--- config.mk ---
export PLATFORM = ihp-sg13g2
export DESIGN_NAME = mc_control
export DESIGN_NICKNAME = d
export VERILOG_FILES = /design/src/rtl/mc_control.sv
export SDC_FILE = /design/constraint.sdc
export NUM_CORES = 1
export LEC_CHECK = 0
export BUFFER_PORTS_ARGS = -buffer_cell sg13g2_buf_2
export CAP_MARGIN = 10
export CORE_AREA = 24 24 87 90
export CTS_BUF_LIST = sg13g2_buf_8
export DETAILED_ROUTE_END_ITERATION = 7
export DIE_AREA = 0 0 111 114
export HOLD_SLACK_MARGIN = 0.12
export MAX_ROUTING_LAYER = Metal4
export PLACE_DENSITY_LB_ADDON = 0.15
export REMOVE_ABC_BUFFERS = 1
export SYNTH_ARGS = -nofsm -noshare
export SYNTH_HDL_FRONTEND = slang
export SYNTH_SLANG_ARGS = --single-unit
--- constraint.sdc ---
create_clock -name clk -period 0.98 [get_ports clk]
set_input_delay 0.098 -clock clk [delete_from_list [all_inputs] [get_ports clk]]
set_output_delay 0.098 -clock clk [all_outputs]
set_load 0.01 [all_outputs]
--- src/rtl/mc_control.sv ---
// Multi-cycle MIPS control unit: Moore FSM that sequences the
// shared datapath and drives every strobe and mux select.
module mc_control (
  input  logic       clk,
  input  logic       reset,
  input  logic [5:0] opcode,
  input  logic [5:0] funct,
  input  logic       zero,
  output logic       pc_en,
  output logic       pc_write,
  output logic       pc_write_cond,
  output logic [1:0] pc_source,
  output logic       iord,
  output logic       mem_read,
  output logic       mem_write,
  output logic       ir_write,
  output logic       reg_dst,
  output logic       mem_to_reg,
  output logic       reg_write,
  output logic       alu_src_a,
  output logic [1:0] alu_src_b,
  output logic [2:0] alu_ctrl,
  output logic [3:0] state,
  output logic       instr_done,
  output logic       halted
);

  localparam logic [3:0] FETCH  = 4'd0;
  localparam logic [3:0] DECODE = 4'd1;
  localparam logic [3:0] MEMADR = 4'd2;
  localparam logic [3:0] MEMRD  = 4'd3;
  localparam logic [3:0] MEMWB  = 4'd4;
  localparam logic [3:0] MEMWR  = 4'd5;
  localparam logic [3:0] EXEC   = 4'd6;
  localparam logic [3:0] RWB    = 4'd7;
  localparam logic [3:0] BRANCH = 4'd8;
  localparam logic [3:0] JUMP   = 4'd9;
  localparam logic [3:0] ADDIEX = 4'd10;
  localparam logic [3:0] ADDIWB = 4'd11;
  localparam logic [3:0] HALT   = 4'd15;

  localparam logic [5:0] OP_R    = 6'b000000;
  localparam logic [5:0] OP_LW   = 6'b100011;
  localparam logic [5:0] OP_SW   = 6'b101011;
  localparam logic [5:0] OP_BEQ  = 6'b000100;
  localparam logic [5:0] OP_J    = 6'b000010;
  localparam logic [5:0] OP_ADDI = 6'b001000;

  logic [3:0] state_q;
  logic [3:0] state_d;

  logic pcw_raw;
  logic pcwc_raw;
  logic mrd_raw;
  logic mwr_raw;
  logic irw_raw;
  logic rw_raw;
  logic done_raw;

  always_comb begin
    state_d = state_q;
    if (reset) begin
      state_d = FETCH;
    end else begin
      case (state_q)
        FETCH:  state_d = DECODE;
        DECODE: begin
          case (opcode)
            OP_LW, OP_SW: state_d = MEMADR;
            OP_R:         state_d = EXEC;
            OP_BEQ:       state_d = BRANCH;
            OP_J:         state_d = JUMP;
            OP_ADDI:      state_d = ADDIEX;
            default:      state_d = HALT;
          endcase
        end
        MEMADR: state_d = (opcode == OP_LW) ? MEMRD : MEMWR;
        MEMRD:  state_d = MEMWB;
        EXEC:   state_d = RWB;
        ADDIEX: state_d = ADDIWB;
        MEMWB, MEMWR, RWB,
        BRANCH, JUMP, ADDIWB:
                state_d = FETCH;
        default: state_d = HALT;
      endcase
    end
  end

  always_ff @(posedge clk) begin
    state_q <= state_d;
  end

  always_comb begin
    pcw_raw    = 1'b0;
    pcwc_raw   = 1'b0;
    mrd_raw    = 1'b0;
    mwr_raw    = 1'b0;
    irw_raw    = 1'b0;
    rw_raw     = 1'b0;
    done_raw   = 1'b0;
    pc_source  = 2'b00;
    iord       = 1'b0;
    reg_dst    = 1'b0;
    mem_to_reg = 1'b0;
    alu_src_a  = 1'b0;
    alu_src_b  = 2'b00;
    alu_ctrl   = 3'b010;
    halted     = 1'b0;
    case (state_q)
      FETCH: begin
        mrd_raw   = 1'b1;
        irw_raw   = 1'b1;
        pcw_raw   = 1'b1;
        alu_src_b = 2'b01;
      end
      // Branch target is precomputed into ALUOut here.
      DECODE: alu_src_b = 2'b11;
      MEMADR: begin
        alu_src_a = 1'b1;
        alu_src_b = 2'b10;
      end
      MEMRD: begin
        mrd_raw = 1'b1;
        iord    = 1'b1;
      end
      MEMWB: begin
        rw_raw     = 1'b1;
        mem_to_reg = 1'b1;
        done_raw   = 1'b1;
      end
      MEMWR: begin
        mwr_raw  = 1'b1;
        iord     = 1'b1;
        done_raw = 1'b1;
      end
      EXEC: begin
        alu_src_a = 1'b1;
        case (funct)
          6'b100010: alu_ctrl = 3'b110;
          6'b100100: alu_ctrl = 3'b000;
          6'b100101: alu_ctrl = 3'b001;
          6'b101010: alu_ctrl = 3'b111;
          default:   alu_ctrl = 3'b010;
        endcase
      end
      RWB: begin
        rw_raw   = 1'b1;
        reg_dst  = 1'b1;
        done_raw = 1'b1;
      end
      BRANCH: begin
        alu_src_a = 1'b1;
        alu_ctrl  = 3'b110;
        pcwc_raw  = 1'b1;
        pc_source = 2'b01;
        done_raw  = 1'b1;
      end
      JUMP: begin
        pcw_raw   = 1'b1;
        pc_source = 2'b10;
        done_raw  = 1'b1;
      end
      ADDIEX: begin
        alu_src_a = 1'b1;
        alu_src_b = 2'b10;
      end
      ADDIWB: begin
        rw_raw   = 1'b1;
        done_raw = 1'b1;
      end
      HALT:    halted = 1'b1;
      default: halted = 1'b0;
    endcase
  end

  assign pc_write      = pcw_raw & ~reset;
  assign pc_write_cond = pcwc_raw & ~reset;
  assign mem_read      = mrd_raw & ~reset;
  assign mem_write     = mwr_raw & ~reset;
  assign ir_write      = irw_raw & ~reset;
  assign reg_write     = rw_raw & ~reset;
  assign instr_done    = done_raw & ~reset;
  assign pc_en         = pc_write | (pc_write_cond & zero);
  assign state         = state_q;

endmodule

--- ihp-sg13g2_excerpts/config.mk ---
# Some lines of ihp-sg13g2/config.mk
# The design's config.mk overrides what is set with ?=.
export DONT_USE_CELLS += \
sg13g2_lgcp_1 \
sg13g2_sighold \
sg13g2_slgcp_1 \
sg13g2_dfrbp_2
export MIN_ROUTING_LAYER    ?= Metal2
export MAX_ROUTING_LAYER    ?= Metal5
--- ihp-sg13g2_excerpts/tech.lef ---
# Some lines of ihp-sg13g2/lef/sg13g2_tech.lef
LAYER Metal1
  TYPE ROUTING ;
  DIRECTION HORIZONTAL ;
  PITCH 0.42 ;
  WIDTH 0.16 ;
END Metal1
LAYER Metal2
  TYPE ROUTING ;
  DIRECTION VERTICAL ;
  PITCH 0.48 ;
  WIDTH 0.20 ;
END Metal2
LAYER Metal3
  TYPE ROUTING ;
  DIRECTION HORIZONTAL ;
  PITCH 0.42 ;
  WIDTH 0.20 ;
END Metal3
LAYER Metal4
  TYPE ROUTING ;
  DIRECTION VERTICAL ;
  PITCH 0.48 ;
  WIDTH 0.20 ;
END Metal4
LAYER Metal5
  TYPE ROUTING ;
  DIRECTION HORIZONTAL ;
  PITCH 0.42 ;
  WIDTH 0.20 ;
END Metal5
# Some lines of ihp-sg13g2/lef/sg13g2_stdcell.lef
SITE CoreSite
  CLASS CORE ;
  SIZE 0.48 BY 3.78 ;
END CoreSite
--- ihp-sg13g2_excerpts/setRC.tcl ---
# Some lines of ihp-sg13g2/setRC.tcl
# Resistance in kohm and capacitance in pF, per um of wire. Final timing uses extracted values instead.
set_layer_rc -layer Metal2 -resistance 2.53519E-03 -capacitance 1.69121E-04
set_layer_rc -layer Metal3 -resistance 1.54329E-03 -capacitance 1.82832E-04
set_layer_rc -layer Metal4 -resistance 6.31424E-04 -capacitance 1.66454E-04
set_layer_rc -layer Metal5 -resistance 6.84051E-04 -capacitance 8.57431E-05
set_wire_rc -signal -resistance 2.07259E-03 -capacitance 1.73072E-04
set_wire_rc -clock -resistance 2.48603E-03 -capacitance 1.44812E-04
--- ihp-sg13g2_excerpts/cells.lib ---
/* Parts of the Liberty data used for synthesis and timing (excerpt, values as in the source). It
   holds, for a selection of cell families, the type with the most instances after synthesis (run
   1). Some cells of the worst setup path after synthesis (run 1) are included. Delay tables are
   given for some arcs of that path, cut to the rows and columns near its slews and loads. Of an
   arc's conditions, only those that set its delay on the path are kept. Everything else is left
   out. */
/* ihp-sg13g2/lib/sg13g2_stdcell_typ_1p20V_25C.lib */
library (sg13g2_stdcell_typ_1p20V_25C) {
  delay_model : table_lookup;
  capacitive_load_unit (1,pf);
  leakage_power_unit : "1pW";
  time_unit : "1ns";
  voltage_unit : "1V";
  nom_temperature : 25;
  nom_voltage : 1.2;
  operating_conditions (sg13g2_stdcell_typ_1p20V_25C) {
    process : 1;
    temperature : 25;
    voltage : 1.2;
  }
  lu_table_template (TIMING_DELAY_7x7ds1) {
    variable_1 : input_net_transition;
    variable_2 : total_output_net_capacitance;
  }
  cell (sg13g2_a21o_1) {
    area : 12.7008;
    pin (X) {
      direction : "output";
      function : "((A1*A2)+B1)";
      timing () {
        related_pin : "B1";
        timing_sense : positive_unate;
        timing_type : combinational;
        when : "(A1 * !A2)";
        cell_rise (TIMING_DELAY_7x7ds1) {
          index_1 ("0.0966, 0.174, 0.3294");
          index_2 ("0.001, 0.0234");
          values ( \
            "0.0869486, 0.154797", \
            "0.1082, 0.178382", \
            "0.137853, 0.21279" \
          );
        }
      }
    }
    pin (A1) {
      direction : "input";
      capacitance : 0.00271758;
    }
    pin (A2) {
      direction : "input";
      capacitance : 0.00280734;
    }
    pin (B1) {
      direction : "input";
      capacitance : 0.00263163;
    }
  }
  cell (sg13g2_a21oi_1) {
    area : 9.072;
    cell_leakage_power : 114.477;
    pin (Y) {
      direction : "output";
      function : "!((A1*A2)+B1)";
    }
    pin (A1) {
      direction : "input";
      capacitance : 0.00301392;
    }
    pin (A2) {
      direction : "input";
      capacitance : 0.00304949;
    }
    pin (B1) {
      direction : "input";
      capacitance : 0.00287829;
    }
  }
  cell (sg13g2_buf_4) {
    area : 14.5152;
    pin (X) {
      direction : "output";
      function : "A";
      timing () {
        related_pin : "A";
        timing_sense : positive_unate;
        timing_type : combinational;
        cell_rise (TIMING_DELAY_7x7ds1) {
          index_1 ("0.0186, 0.0966, 0.174");
          index_2 ("0.001, 0.0936");
          values ( \
            "0.0708627, 0.146472", \
            "0.112562, 0.189354", \
            "0.142069, 0.221334" \
          );
        }
      }
    }
    pin (A) {
      direction : "input";
      capacitance : 0.00370215;
    }
  }
  cell (sg13g2_dfrbpq_1) {
    area : 48.9888;
    pin (Q) {
      direction : "output";
      function : "IQ";
      timing () {
        related_pin : "CLK";
        timing_sense : non_unate;
        timing_type : rising_edge;
        cell_rise (TIMING_DELAY_7x7ds1) {
          index_1 ("0.0186, 0.0966, 0.174");
          index_2 ("0.001, 0.0234");
          values ( \
            "0.156312, 0.221556", \
            "0.193883, 0.259702", \
            "0.219552, 0.28525" \
          );
        }
      }
    }
    pin (CLK) {
      direction : "input";
      capacitance : 0.00276968;
    }
    pin (D) {
      direction : "input";
      capacitance : 0.00141962;
    }
    pin (RESET_B) {
      direction : "input";
      capacitance : 0.00508666;
    }
    ff (IQ,IQN) {
      clear : "RESET_B'";
      clocked_on : "CLK";
      next_state : "D";
    }
  }
  cell (sg13g2_inv_1) {
    area : 5.4432;
    cell_leakage_power : 63.0032;
    pin (Y) {
      direction : "output";
      function : "!(A)";
    }
    pin (A) {
      direction : "input";
      capacitance : 0.00286745;
    }
  }
  cell (sg13g2_nand2_1) {
    area : 7.2576;
    cell_leakage_power : 81.2456;
    pin (Y) {
      direction : "output";
      function : "!(A*B)";
    }
    pin (A) {
      direction : "input";
      capacitance : 0.00288593;
    }
    pin (B) {
      direction : "input";
      capacitance : 0.00297812;
    }
  }
  cell (sg13g2_nor2_1) {
    area : 7.2576;
    cell_leakage_power : 82.9235;
    pin (Y) {
      direction : "output";
      function : "!(A+B)";
    }
    pin (A) {
      direction : "input";
      capacitance : 0.00304068;
    }
    pin (B) {
      direction : "input";
      capacitance : 0.00291906;
    }
  }
  cell (sg13g2_nor4_1) {
    area : 10.8864;
    pin (Y) {
      direction : "output";
      function : "!(A+B+C+D)";
      timing () {
        related_pin : "D";
        timing_sense : negative_unate;
        timing_type : combinational;
        cell_rise (TIMING_DELAY_7x7ds1) {
          index_1 ("0.0186, 0.0966, 0.174");
          index_2 ("0.001, 0.0234, 0.039");
          values ( \
            "0.0712824, 0.340684, 0.524092", \
            "0.0957404, 0.36616, 0.550425", \
            "0.114737, 0.393262, 0.577371" \
          );
        }
      }
    }
    pin (A) {
      direction : "input";
      capacitance : 0.00298675;
    }
    pin (B) {
      direction : "input";
      capacitance : 0.003003;
    }
    pin (C) {
      direction : "input";
      capacitance : 0.00297233;
    }
    pin (D) {
      direction : "input";
      capacitance : 0.00283259;
    }
  }
  cell (sg13g2_o21ai_1) {
    area : 9.072;
    cell_leakage_power : 126.64;
    pin (Y) {
      direction : "output";
      function : "!((A1+A2)*B1)";
    }
    pin (A1) {
      direction : "input";
      capacitance : 0.00337155;
    }
    pin (A2) {
      direction : "input";
      capacitance : 0.0033406;
    }
    pin (B1) {
      direction : "input";
      capacitance : 0.00320963;
    }
  }
}
Use of the excerpt's cells after synthesis (run 1)
{"cell": "nor2_1", "count": 18, "area_um2": 130.6}
{"cell": "a21oi_1", "count": 10, "area_um2": 90.7}
{"cell": "inv_1", "count": 8, "area_um2": 43.5}
{"cell": "o21ai_1", "count": 6, "area_um2": 54.4}
{"cell": "nand2_1", "count": 6, "area_um2": 43.5}
{"cell": "dfrbpq_1", "count": 4, "area_um2": 196.0}
{"cell": "nor4_1", "count": 4, "area_um2": 43.5}
{"cell": "buf_4", "count": 1, "area_um2": 14.5}
{"cell": "a21o_1", "count": 1, "area_um2": 12.7}
{"cell": "other types (20)", "count": 38, "area_um2": 440.8}
{"cell": "total", "count": 96, "area_um2": 1070.4}

Slew, load and delay along the worst setup path after synthesis (run 1)
No wires, ideal clock.
{"block": "synth_launch", "kind": "flip-flop to output port", "launch_clock_arrival_ns": 0.0000}
{"cell": "dfrbpq_1", "arc": "CLK->Q", "edge_in_out": "rise->rise", "in_slew_ns": 0.0000, "output_load_pF": 0.0219, "cell_delay_ns": 0.2081}
{"cell": "buf_4", "arc": "A->X", "edge_in_out": "rise->rise", "in_slew_ns": 0.0974, "output_load_pF": 0.0355, "cell_delay_ns": 0.1415}
{"cell": "xor2_1", "arc": "A->X", "edge_in_out": "rise->fall", "in_slew_ns": 0.0543, "output_load_pF": 0.0027, "cell_delay_ns": 0.0652}
{"cell": "nor4_1", "arc": "D->Y", "edge_in_out": "fall->rise", "in_slew_ns": 0.0477, "output_load_pF": 0.0127, "cell_delay_ns": 0.2213}
{"cell": "a21o_1", "arc": "B1->X", "edge_in_out": "rise->rise", "in_slew_ns": 0.2708, "output_load_pF": 0.0100, "cell_delay_ns": 0.1560}
{"block": "synth_capture", "arrival_time_ns": 0.7922, "required_ns": 0.8820, "slack_ns": 0.0898}

==> impl_metrics.tcl, run 1 <==
set metrics [dict create \
    outcome "finished clean" \
    rsz0062_at_grt "true" \
    setup_viol 0 \
    multi_input_area_um2 762.0 \
    antenna_found_initial 0 \
    n_fill_cell 267 \
    setup_tns_ns 0 \
    clkTransAtPathRegs_ns 0.02 \
    path_class "flip-flop to output pin" \
    synthesis.instances 96 \
    fin_skew_ns 0.0003790 \
    cts_htree_levels 1 \
    die_x_um 111 \
    mostFrequentLayoutCell "buf_2" \
    grt_max_degree 8 \
    start_kind "flip-flop" \
    crit_path_max_fanout 5 \
    drtIter0Drc 33 \
    ys_types 29 \
    stdcell_area_um2 1620 \
    post_drt_wl_per_cell_um 22.42 \
    firstDrtPassIters 4 \
    insertion_delay_ns 0.12 \
    grt_pass1_vias 791 \
    hp-start "opcode[4]" \
    leakage_nw 142.5 \
    drc 0 \
    ant_nets 0 \
    synth.avg_cell_area_um2 11.15 \
    slowest_stage "dfrbpq_2" \
    period_share_pct 95.49 \
    wl_metal2_mm 1.811 \
    ff2ff_setup_slack_ns 0.07 \
    whs_endpoint "state[0]" \
    reg2reg_from "state[1]" \
    seq_area_frac_synth_pct 18.31 \
    relSlewSlack_pct 92.11 \
    num_rows 16 \
    gp_congestion 0.7015 \
    diodes 0 \
    final-hold-violation-count 0 \
    r2r_cells 6 \
    syn_area_um2 1070 \
    max_stage_delay_ns 0.24 \
    hold_class "input port to flip-flop" \
    path_cells "inv_8 > nor2_2 > nand4_1 > nand2b_1 > nand2_1 > buf_2" \
    post_route_cells_drive_above_1_share_pct 41.18 \
    fin_util_pct 42.61 \
    cts_tree "done" \
    area_growth_pct 51.36 \
    r2r_end "state[1]" \
    crit_required_ns 0.88 \
    final_cell_mix "43 x buf_2, 16 x nor2_1, 12 x buf_1" \
    worst_pin_slew_ns 0.1979 \
    start_util_pct 28.15 \
    cts_made_buffers 3 \
    io_pins 39 \
    cts.sinks 4 \
    io_buffers 38 \
    placed_area_um2 1462 \
    core_area_um2 3803 \
    seq_area_um2 203.2 \
    num_vias 784 \
    wl_mm 3.431 \
    grt_overflow 0 \
    largest_reg_flops 4 \
    yosysWarningCount 1 \
    cts_root_buf "buf_8" \
    wl_metal3_mm 1.598 \
    die_y_um 114 \
    whs_path_depth 3 \
    grt_pass1_wl_mm 5.104 \
    hpwl_mm 2.988 \
    n_tap_cell 0 \
    nets 170 \
    cp-end-kind "output pin" \
    fmax_mhz 1069 \
    ys_seq_elements 4 \
    p_per_area_nw_per_um2 1099 \
    slew_viol_final 0 \
    peakVddDrop_uv 7517 \
    cts_buffer_depth 2 \
    drv_cap 0 \
    drv_fanout 0 \
    dieArea_um2 12650 \
    period_needed_ns 0.9358 \
    arrival_ns 0.84 \
    routed_via_density 5.124 \
    grt_usage_pct 5.158 \
    dr_wl_metal4_um 21 \
]
-- worst max-delay path by stage --
| stage | startpoint | endpoint | cells after the start |
|---|---|---|---|
| floorplan | state[0] | state[1] | 5 |
| global placement | state[1] | alu_ctrl[2] | 6 |
| detailed placement | state[1] | state[1] | 5 |
| CTS | state[1] | alu_ctrl[2] | 6 |
| global route | state[1] | alu_ctrl[2] | 6 |
| finish | state[1] | alu_ctrl[2] | 6 |
-- stage by stage --
step | instances | power, mW | hold WS, ns | worst slack [ns]
CTS | 151 | 1.732 | 0.2463 | 0.005061
finish | 153 | 1.781 | 0.2439 | 0.04417
global placement | 147 | 1.423 | 0.3668 | 0.05412
floorplan | 94 | 0.9202 | 0.1507 | 0.04070
detailed placement | 147 | 1.417 | 0.3657 | 0.05213
global route | 153 | 1.938 | 0.2612 | -0.03819
-- cell families (layout without fill, tap and decap cells) --
kind of cell    Yosys count  in the layout  share of synthesized area (%)
compound gates           20             20                          18.13
xor+xnor                  3              3                          4.068
buf+inv                  14             68                          13.73
flops                     4              4                          18.31
mux                       1              1                          1.695
other cells               1              4                         0.6780
simple gates             53             53                          43.39
-- report_power, final --
| group | switching (mW) | total [mW] | internal (mW) |
|---|---|---|---|
| Sequential | 0.0703 | 0.398 | 0.328 |
| Combinational | 0.587 | 1.11 | 0.520 |
| Clock | 0.0527 | 0.276 | 0.224 |
| Total | 0.710 | 1.78 | 1.07 |
-- timing repair --
action                                  4_1_cts  5_1_grt
cloned                                        0        0
pin swaps                                     2        5
resized for setup                             5       14
setup buffers                                 1        2
hold buffers                                  0        0
endpoints found under the setup margin        9       13
-- synth_stat cells --
| cell type | number | share of area (%) |
|---|---|---|
| nor2_1 | 18 | 12 |
| a21oi_1 | 10 | 8.5 |
| inv_1 | 8 | 4.1 |
| nand2_1 | 6 | 4.1 |
| nor3_1 | 6 | 5.1 |
| o21ai_1 | 6 | 5.1 |
| and2_1 | 4 | 3.4 |
| dfrbpq_1 | 4 | 18 |
| nor2b_1 | 4 | 3.4 |
| nor4_1 | 4 | 4.1 |
| nand2b_1 | 3 | 2.5 |
| a22oi_1 | 2 | 2.0 |
| buf_2 | 2 | 1.7 |
| nor2_2 | 2 | 2.0 |
| or3_1 | 2 | 2.4 |
| xor2_1 | 2 | 2.7 |
| a21o_1 | 1 | 1.2 |
| a221oi_1 | 1 | 1.4 |
| and3_1 | 1 | 1.2 |
| buf_1 | 1 | 0.68 |
| buf_16 | 1 | 4.2 |
| buf_4 | 1 | 1.4 |
| inv_8 | 1 | 1.7 |
| mux2_1 | 1 | 1.7 |
| nand3_1 | 1 | 0.85 |
| nand3b_1 | 1 | 1.2 |
| nand4_1 | 1 | 1.0 |
| tiehi | 1 | 0.68 |
| xnor2_1 | 1 | 1.4 |
-- final cells by class --
cell class | count | area share [%]
Sequential cell | 4 | 12.54
Clock buffer | 3 | 4.367
Multi-Input combinational cell | 77 | 47.03
Tie cell | 4 | 1.792
Inverter | 9 | 3.919
Timing Repair Buffer | 56 | 30.35
-- critical path: cells and delay by family (launching register included) --
kind | cells | cell delay [ns]
DFF | 1 | 0.24
buffers and inverters | 2 | 0.12
and+or+nand+nor | 4 | 0.36
-- routing by layer --
layer   share of wire (%)  up-vias  GRT usage, %
Metal5                  0        -             -
Metal4               0.61        0             0
Metal3                 47        6         5.627
Metal2                 53      344         9.680
Metal1                  -      434             -
Power figures use the tool's default switching activity.
==> run 2: changes to the inputs <==
--- a/config.mk
+++ b/config.mk
@@ -5,6 +5,7 @@
 export SDC_FILE = /design/constraint.sdc
 export NUM_CORES = 1
 export LEC_CHECK = 0
+export ABC_AREA = 1
 export BUFFER_PORTS_ARGS = -buffer_cell sg13g2_buf_2
 export CAP_MARGIN = 10
 export CORE_AREA = 24 24 87 90
==> run 2 against run 1 <==
The run now ends with negative setup slack unresolved. Combinational power up 21%. Synthesized area fell by 11%. Sequential share of layout area is 1.3 points lower. Fmax shrank 11%. Non-clock buffer count grew 17.
==> impl_metrics.tcl, run 2 <==
set metrics [dict create \
    insertion_delay_ns 0.12 \
    n_fill_cell 254 \
    violations "negative setup slack" \
    num_rows 16 \
    synth-xor-area-share_pct 0 \
    core_area_um2 3803 \
    relSlewSlack_pct 91.01 \
    drv_cap 0 \
    cts_tree "done" \
    synth_area_leaders "dfrbpq_1 21%, nand2_1 15%, nor2_1 12%" \
    max_stage_delay_ns 0.18 \
    hold_buffers 0 \
    synth.avg_cell_area_um2 9.839 \
    nets 192 \
    antenna_found_initial 0 \
    slew_viol_final 0 \
    final-hold-violation-count 0 \
    fin_util_pct 47.38 \
    period_share_pct 107.1 \
    final_cell_mix "46 x buf_2, 24 x buf_1, 15 x nand2_1" \
    r2r_end "state[1]" \
    num_vias 867 \
    grt_max_degree 8 \
    grt_pass1_wl_mm 5.191 \
    io_buffers 38 \
    ant_nets 0 \
    crit_start "state[2]" \
    slowest_stage "dfrbpq_2" \
    path_class "flip-flop to output pin" \
    die_y_um 114 \
    largest_reg_flops 4 \
    synth_commonest_cells "20 x nand2_1, 16 x nor2_1, 13 x inv_1" \
    synthesis.instances 97 \
    synth_top_area_share_pct 20.53 \
    ys_seq_elements 4 \
    endpoint "alu_src_b[1]" \
    grt_usage_pct 5.020 \
    arrival_ns 0.95 \
    whs_path_depth 6 \
    placed_area_um2 1393 \
    reg2reg_from "state[2]" \
    gp_congestion 0.6689 \
    post_route_cells_drive_above_1_share_pct 50.29 \
    synth-main-ff-cell "dfrbpq_1" \
    seq_area_frac_synth_pct 20.53 \
    mostFrequentLayoutCell "buf_2" \
    hold_class "input port to flip-flop" \
    stdcell_area_um2 1802 \
    period_needed_ns 1.049 \
    crit_required_ns 0.88 \
    cts_root_buf "buf_8" \
    crit_path_max_fanout 3 \
    seq_area_um2 203.2 \
    r2r_cells 11 \
    p_per_area_nw_per_um2 1110 \
    start_kind "flip-flop" \
    area_growth_pct 88.78 \
    drtIter0Drc 42 \
    outcome "finished, violations left" \
    fin_skew_ns 0.001737 \
    diodes 0 \
    synth-simple-area-share_pct 54.37 \
    die_x_um 111 \
    yosys-mux-area-fraction_pct 0 \
    wl_mm 3.467 \
    hpwl_mm 2.764 \
    worst-path-buf-inv 5 \
    setup_tns_ns -0.3658 \
    rsz0062_at_grt "true" \
    ys_types 21 \
    drv_fanout 0 \
    cp-end-kind "output pin" \
    crit_top_cell "buf_2" \
    cp_top_family "buffers and inverters" \
    routed_via_density 4.954 \
    worst-path-stages 9 \
    finalWorstSetupSlack_ns -0.06941 \
    yosysTopAreaCell "dfrbpq_1" \
    cts.sinks 4 \
    post_drt_wl_per_cell_um 19.81 \
    fmax_mhz 952.9 \
    worst_pin_slew_ns 0.2255 \
    place_ws_ns 0.002076 \
    io_pins 39 \
    clkTransAtPathRegs_ns 0.02 \
    dieArea_um2 12650 \
    syn_area_um2 954.4 \
    synth_compound_area_share_pct 13.88 \
    cts_made_buffers 3 \
    yosysMostFrequentCell "nand2_1" \
    firstDrtPassIters 4 \
    grt_pass1_vias 874 \
    cts_buffer_depth 2 \
    start_util_pct 25.10 \
    setup_viol 11 \
    yosysWarningCount 1 \
    grt_overflow 0 \
    peakVddDrop_uv 9934 \
    drc 0 \
    ff2ff_setup_slack_ns -0.05 \
    path_cells "buf_2 > nor2_2 > buf_2 > inv_4 > nor2_2 > nand2_2 > buf_2 > o21ai_1 > buf_2" \
    leakage_nw 135.2 \
    multi_input_area_um2 731.2 \
    synth_comb_area_leader "simple AND/OR/NAND/NOR gates" \
    n_tap_cell 0 \
    cts_htree_levels 1 \
]
run 2: worst register-to-register path: cells and delay by family (launching register included):
family,cells,stage delay [ns]
AO/OA/AOI/OAI,2,0.10
buffers and inverters,5,0.37
flip-flops,1,0.18
AND/OR/NAND/NOR,4,0.28
run 2: kinds of logic after synthesis:
logic type      after synthesis
simple gates                 62
flops                         4
compound gates               13
buf+inv                      17
other cells                   1
run 2: metal layers:
metal | GRT usage, % | vias up | part of all wire (%) | wire length [um]
Metal5 | - | - | 0 | 0
Metal4 | 0 | 0 | 0.87 | 30
Metal3 | 6.195 | 13 | 46 | 1602
Metal2 | 8.446 | 392 | 53 | 1833
Metal1 | - | 462 | - | -
run 2: where the power goes:
part | switching (mW) | total, mW | internal, mW
clock | 0.0627 | 0.287 | 0.224
sequential | 0.0487 | 0.375 | 0.327
combinational | 0.670 | 1.34 | 0.667
total | 0.782 | 2.00 | 1.22
run 2: worst min path at each step:
stage / end / from / slack (ns)
after floorplan: state[1] / reset / 0.15
after global placement: state[1] / state[1] / 0.37
after detailed placement: state[1] / state[1] / 0.37
after CTS: state[2] / reset / 0.32
after global routing: state[1] / reset / 0.37
final: state[0] / opcode[3] / 0.34
run 2: area by class of cell:
class / count / area share, %
sequential: 4 / 11.28
tie: 4 / 1.611
multi-input combinational: 75 / 40.58
inverter: 16 / 5.841
clock buffer: 3 / 3.927
timing repair buffer: 73 / 36.76
run 2: what timing repair did:
| item | 4_1_cts | 5_1_grt |
|---|---|---|
| resized for setup | 15 | 24 |
| pin swaps | 15 | 16 |
| setup endpoints to repair | 7 | 18 |
| setup buffers | 15 | 10 |
| gates cloned | 0 | 0 |
run 2: through the flow:
stage                     std cells  power [mW]  hold slack [ns]
after floorplan                  99      0.8371           0.1479
after global placement          148       1.289           0.3665
after detailed placement        148       1.285           0.3712
after CTS                       166       1.750           0.3173
after global routing            175       2.162           0.3687
final                           175       2.000           0.3390
==> run 3: changes to the inputs <==
==> constraint.sdc (replaced) <==
create_clock -name clk -period 1.03 [get_ports clk]
set_input_delay 0.103 -clock clk [delete_from_list [all_inputs] [get_ports clk]]
set_output_delay 0.103 -clock clk [all_outputs]
set_load 0.01 [all_outputs]
==> run 3 against run 2 <==
The run now ends clean. Sequential share of layout area is 1.6 points higher. First-iteration DRC count is 9.5% higher. Hold slack worse by 0.016 ns. Die area stayed put.
==> impl_metrics.tcl, run 3 (synthesis gave the netlist of run 2 again) <==
set metrics [dict create \
    cts_htree_levels 1 \
    sw_frac_of_total_pct 40.88 \
    crit_path_max_fanout 3 \
    period_share_pct 99.99 \
    die_y_um 114 \
    p_sw_uw 637.1 \
    largest_reg_flops 4 \
    io_pins 39 \
    hold_ws_ns 0.3228 \
    area_growth_pct 63.31 \
    grt_pass1_vias 823 \
    final-hold-violation-count 0 \
    crit_required_ns 0.93 \
    pwr-share-clk_pct 17.5 \
    antenna_found_initial 0 \
    drv_fanout 0 \
    wl_metal2_mm 1.673 \
    cts_made_buffers 3 \
    diodes 0 \
    cts_tree "done" \
    grt_usage_pct 4.767 \
    gp_congestion 0.6700 \
    grt_max_degree 8 \
    peakVddDrop_uv 9161 \
    drtIter0Drc 46 \
    num_rows 16 \
    wl_metal3_mm 1.507 \
    dr_wl_metal4_um 5 \
    cts_buffer_depth 2 \
    insertion_delay_ns 0.12 \
    slew_viol_final 0 \
    intPower_uw 921.2 \
    fin_util_pct 40.98 \
    start_kind "flip-flop" \
    post_route_cells_drive_above_1_share_pct 42.04 \
    relSlewSlack_pct 90.33 \
    core_area_um2 3803 \
    grt_pass1_wl_mm 4.860 \
    cts.sinks 4 \
    wl_mm 3.185 \
    n_tap_cell 0 \
    worst_pin_slew_ns 0.2426 \
    fin_skew_ns 0.0006393 \
    ant_nets 0 \
    comb_power_share_pct 59.3 \
    path_class "flip-flop to output pin" \
    clkTransAtPathRegs_ns 0.02 \
    arrival_ns 0.93 \
    firstDrtPassIters 4 \
    start_util_pct 25.10 \
    dieArea_um2 12650 \
    post_drt_wl_per_cell_um 20.29 \
    num_vias 781 \
    final_cell_mix "39 x buf_2, 16 x nand2_1, 16 x buf_1" \
    period_needed_ns 1.030 \
    routed_via_density 4.975 \
    leakage_nw 147.8 \
    cts_root_buf "buf_8" \
    nets 174 \
    drc 0 \
    setup_viol 0 \
    max_stage_delay_ns 0.20 \
    mostFrequentLayoutCell "buf_2" \
    die_x_um 111 \
    outcome "finished clean" \
    path_cells "inv_4 > nor2_2 > buf_1 > inv_1 > nor2b_1 > nor2b_1 > nor4_2 > buf_2" \
    sequentialPowerShare_pct 23.3 \
    rsz0062_at_grt "true" \
    p_per_area_nw_per_um2 999.9 \
    slowest_stage "dfrbpq_2" \
    io_buffers 38 \
    hold_class "input port to flip-flop" \
    crit_top_cell "nor2b_1" \
    hpwl_mm 2.765 \
    drv_cap 0 \
    grt_overflow 0 \
    cp-end-kind "output pin" \
    fmax_mhz 971.0 \
]
-- run 3: cell types whose count changed in the layout (fill, tap and decap cells not counted), moves of 3 or more --
cell / change
buf_2: -7
nor2_1: +3
a21oi_2: -4
nor2_2: -3
buf_8: -3
a21oi_1: +4
buf_1: -8
-- run 3: worst max-delay path: cells and delay by family (launching register included) --
family                 cells  cell delay [ns]
flip-flops                 1             0.20
buffers and inverters      4             0.29
AND/OR/NAND/NOR            4             0.32
-- run 3: per-stage QoR --
step	power (mW)	instance area (um^2)	worst slack (ns)	setup TNS (ns)	instances
global placement	1.208	1372	0.05440	0	145
CTS	1.492	1475	-0.02302	-0.07524	151
finish	1.558	1559	0.0001074	0	157
floorplan	0.7965	968.9	0.09233	0	99
detailed placement	1.209	1372	0.01792	0	145
global route	1.690	1559	-0.08636	-0.3401	157
-- run 3: per-layer routing --
| layer | track usage (%) | vias to the layer above | share of wire [%] |
|---|---|---|---|
| Metal1 | - | 426 | - |
| Metal2 | 8.214 | 353 | 53 |
| Metal3 | 5.740 | 2 | 47 |
| Metal4 | 0 | 0 | 0.16 |
| Metal5 | - | - | 0 |
-- run 3: final cells by class --
cell class,count,area [um^2]
multi-input cells,75,684.0
clock buffers,3,70.76
inverters,16,103.4
repair buffers,55,469.9
tie cells,4,29.03
flip-flops and latches,4,201.4
fillers,267,2244
-- run 3: power groups by stage --
stage / combinational, mW / sequential, mW / clock, mW
floorplan: 0.429 / 0.368 / 0
detailed placement: 0.863 / 0.346 / 0
finish: 0.924 / 0.363 / 0.272
CTS: 0.871 / 0.350 / 0.271
global route: 1.03 / 0.370 / 0.286
global placement: 0.864 / 0.344 / 0
-- run 3: worst paths after layout --
path | start | end | slack [ns] | depth (start not counted)
setup / recovery | state[2] | reg_write | 0.0001 | 8
hold / removal | reset | state[1] | 0.32 | 3
setup reg to reg | state[3] | state[2] | 0.06 | 8
hold reg to reg | state[3] | state[3] | 0.36 | 2
-- run 3: what timing repair did --
item	CTS	global route
hold endpoints to repair	0	0
pin swaps	4	5
endpoints found under the setup margin	5	12
gates resized for setup	4	11
hold buffers	0	0
setup buffers	4	6
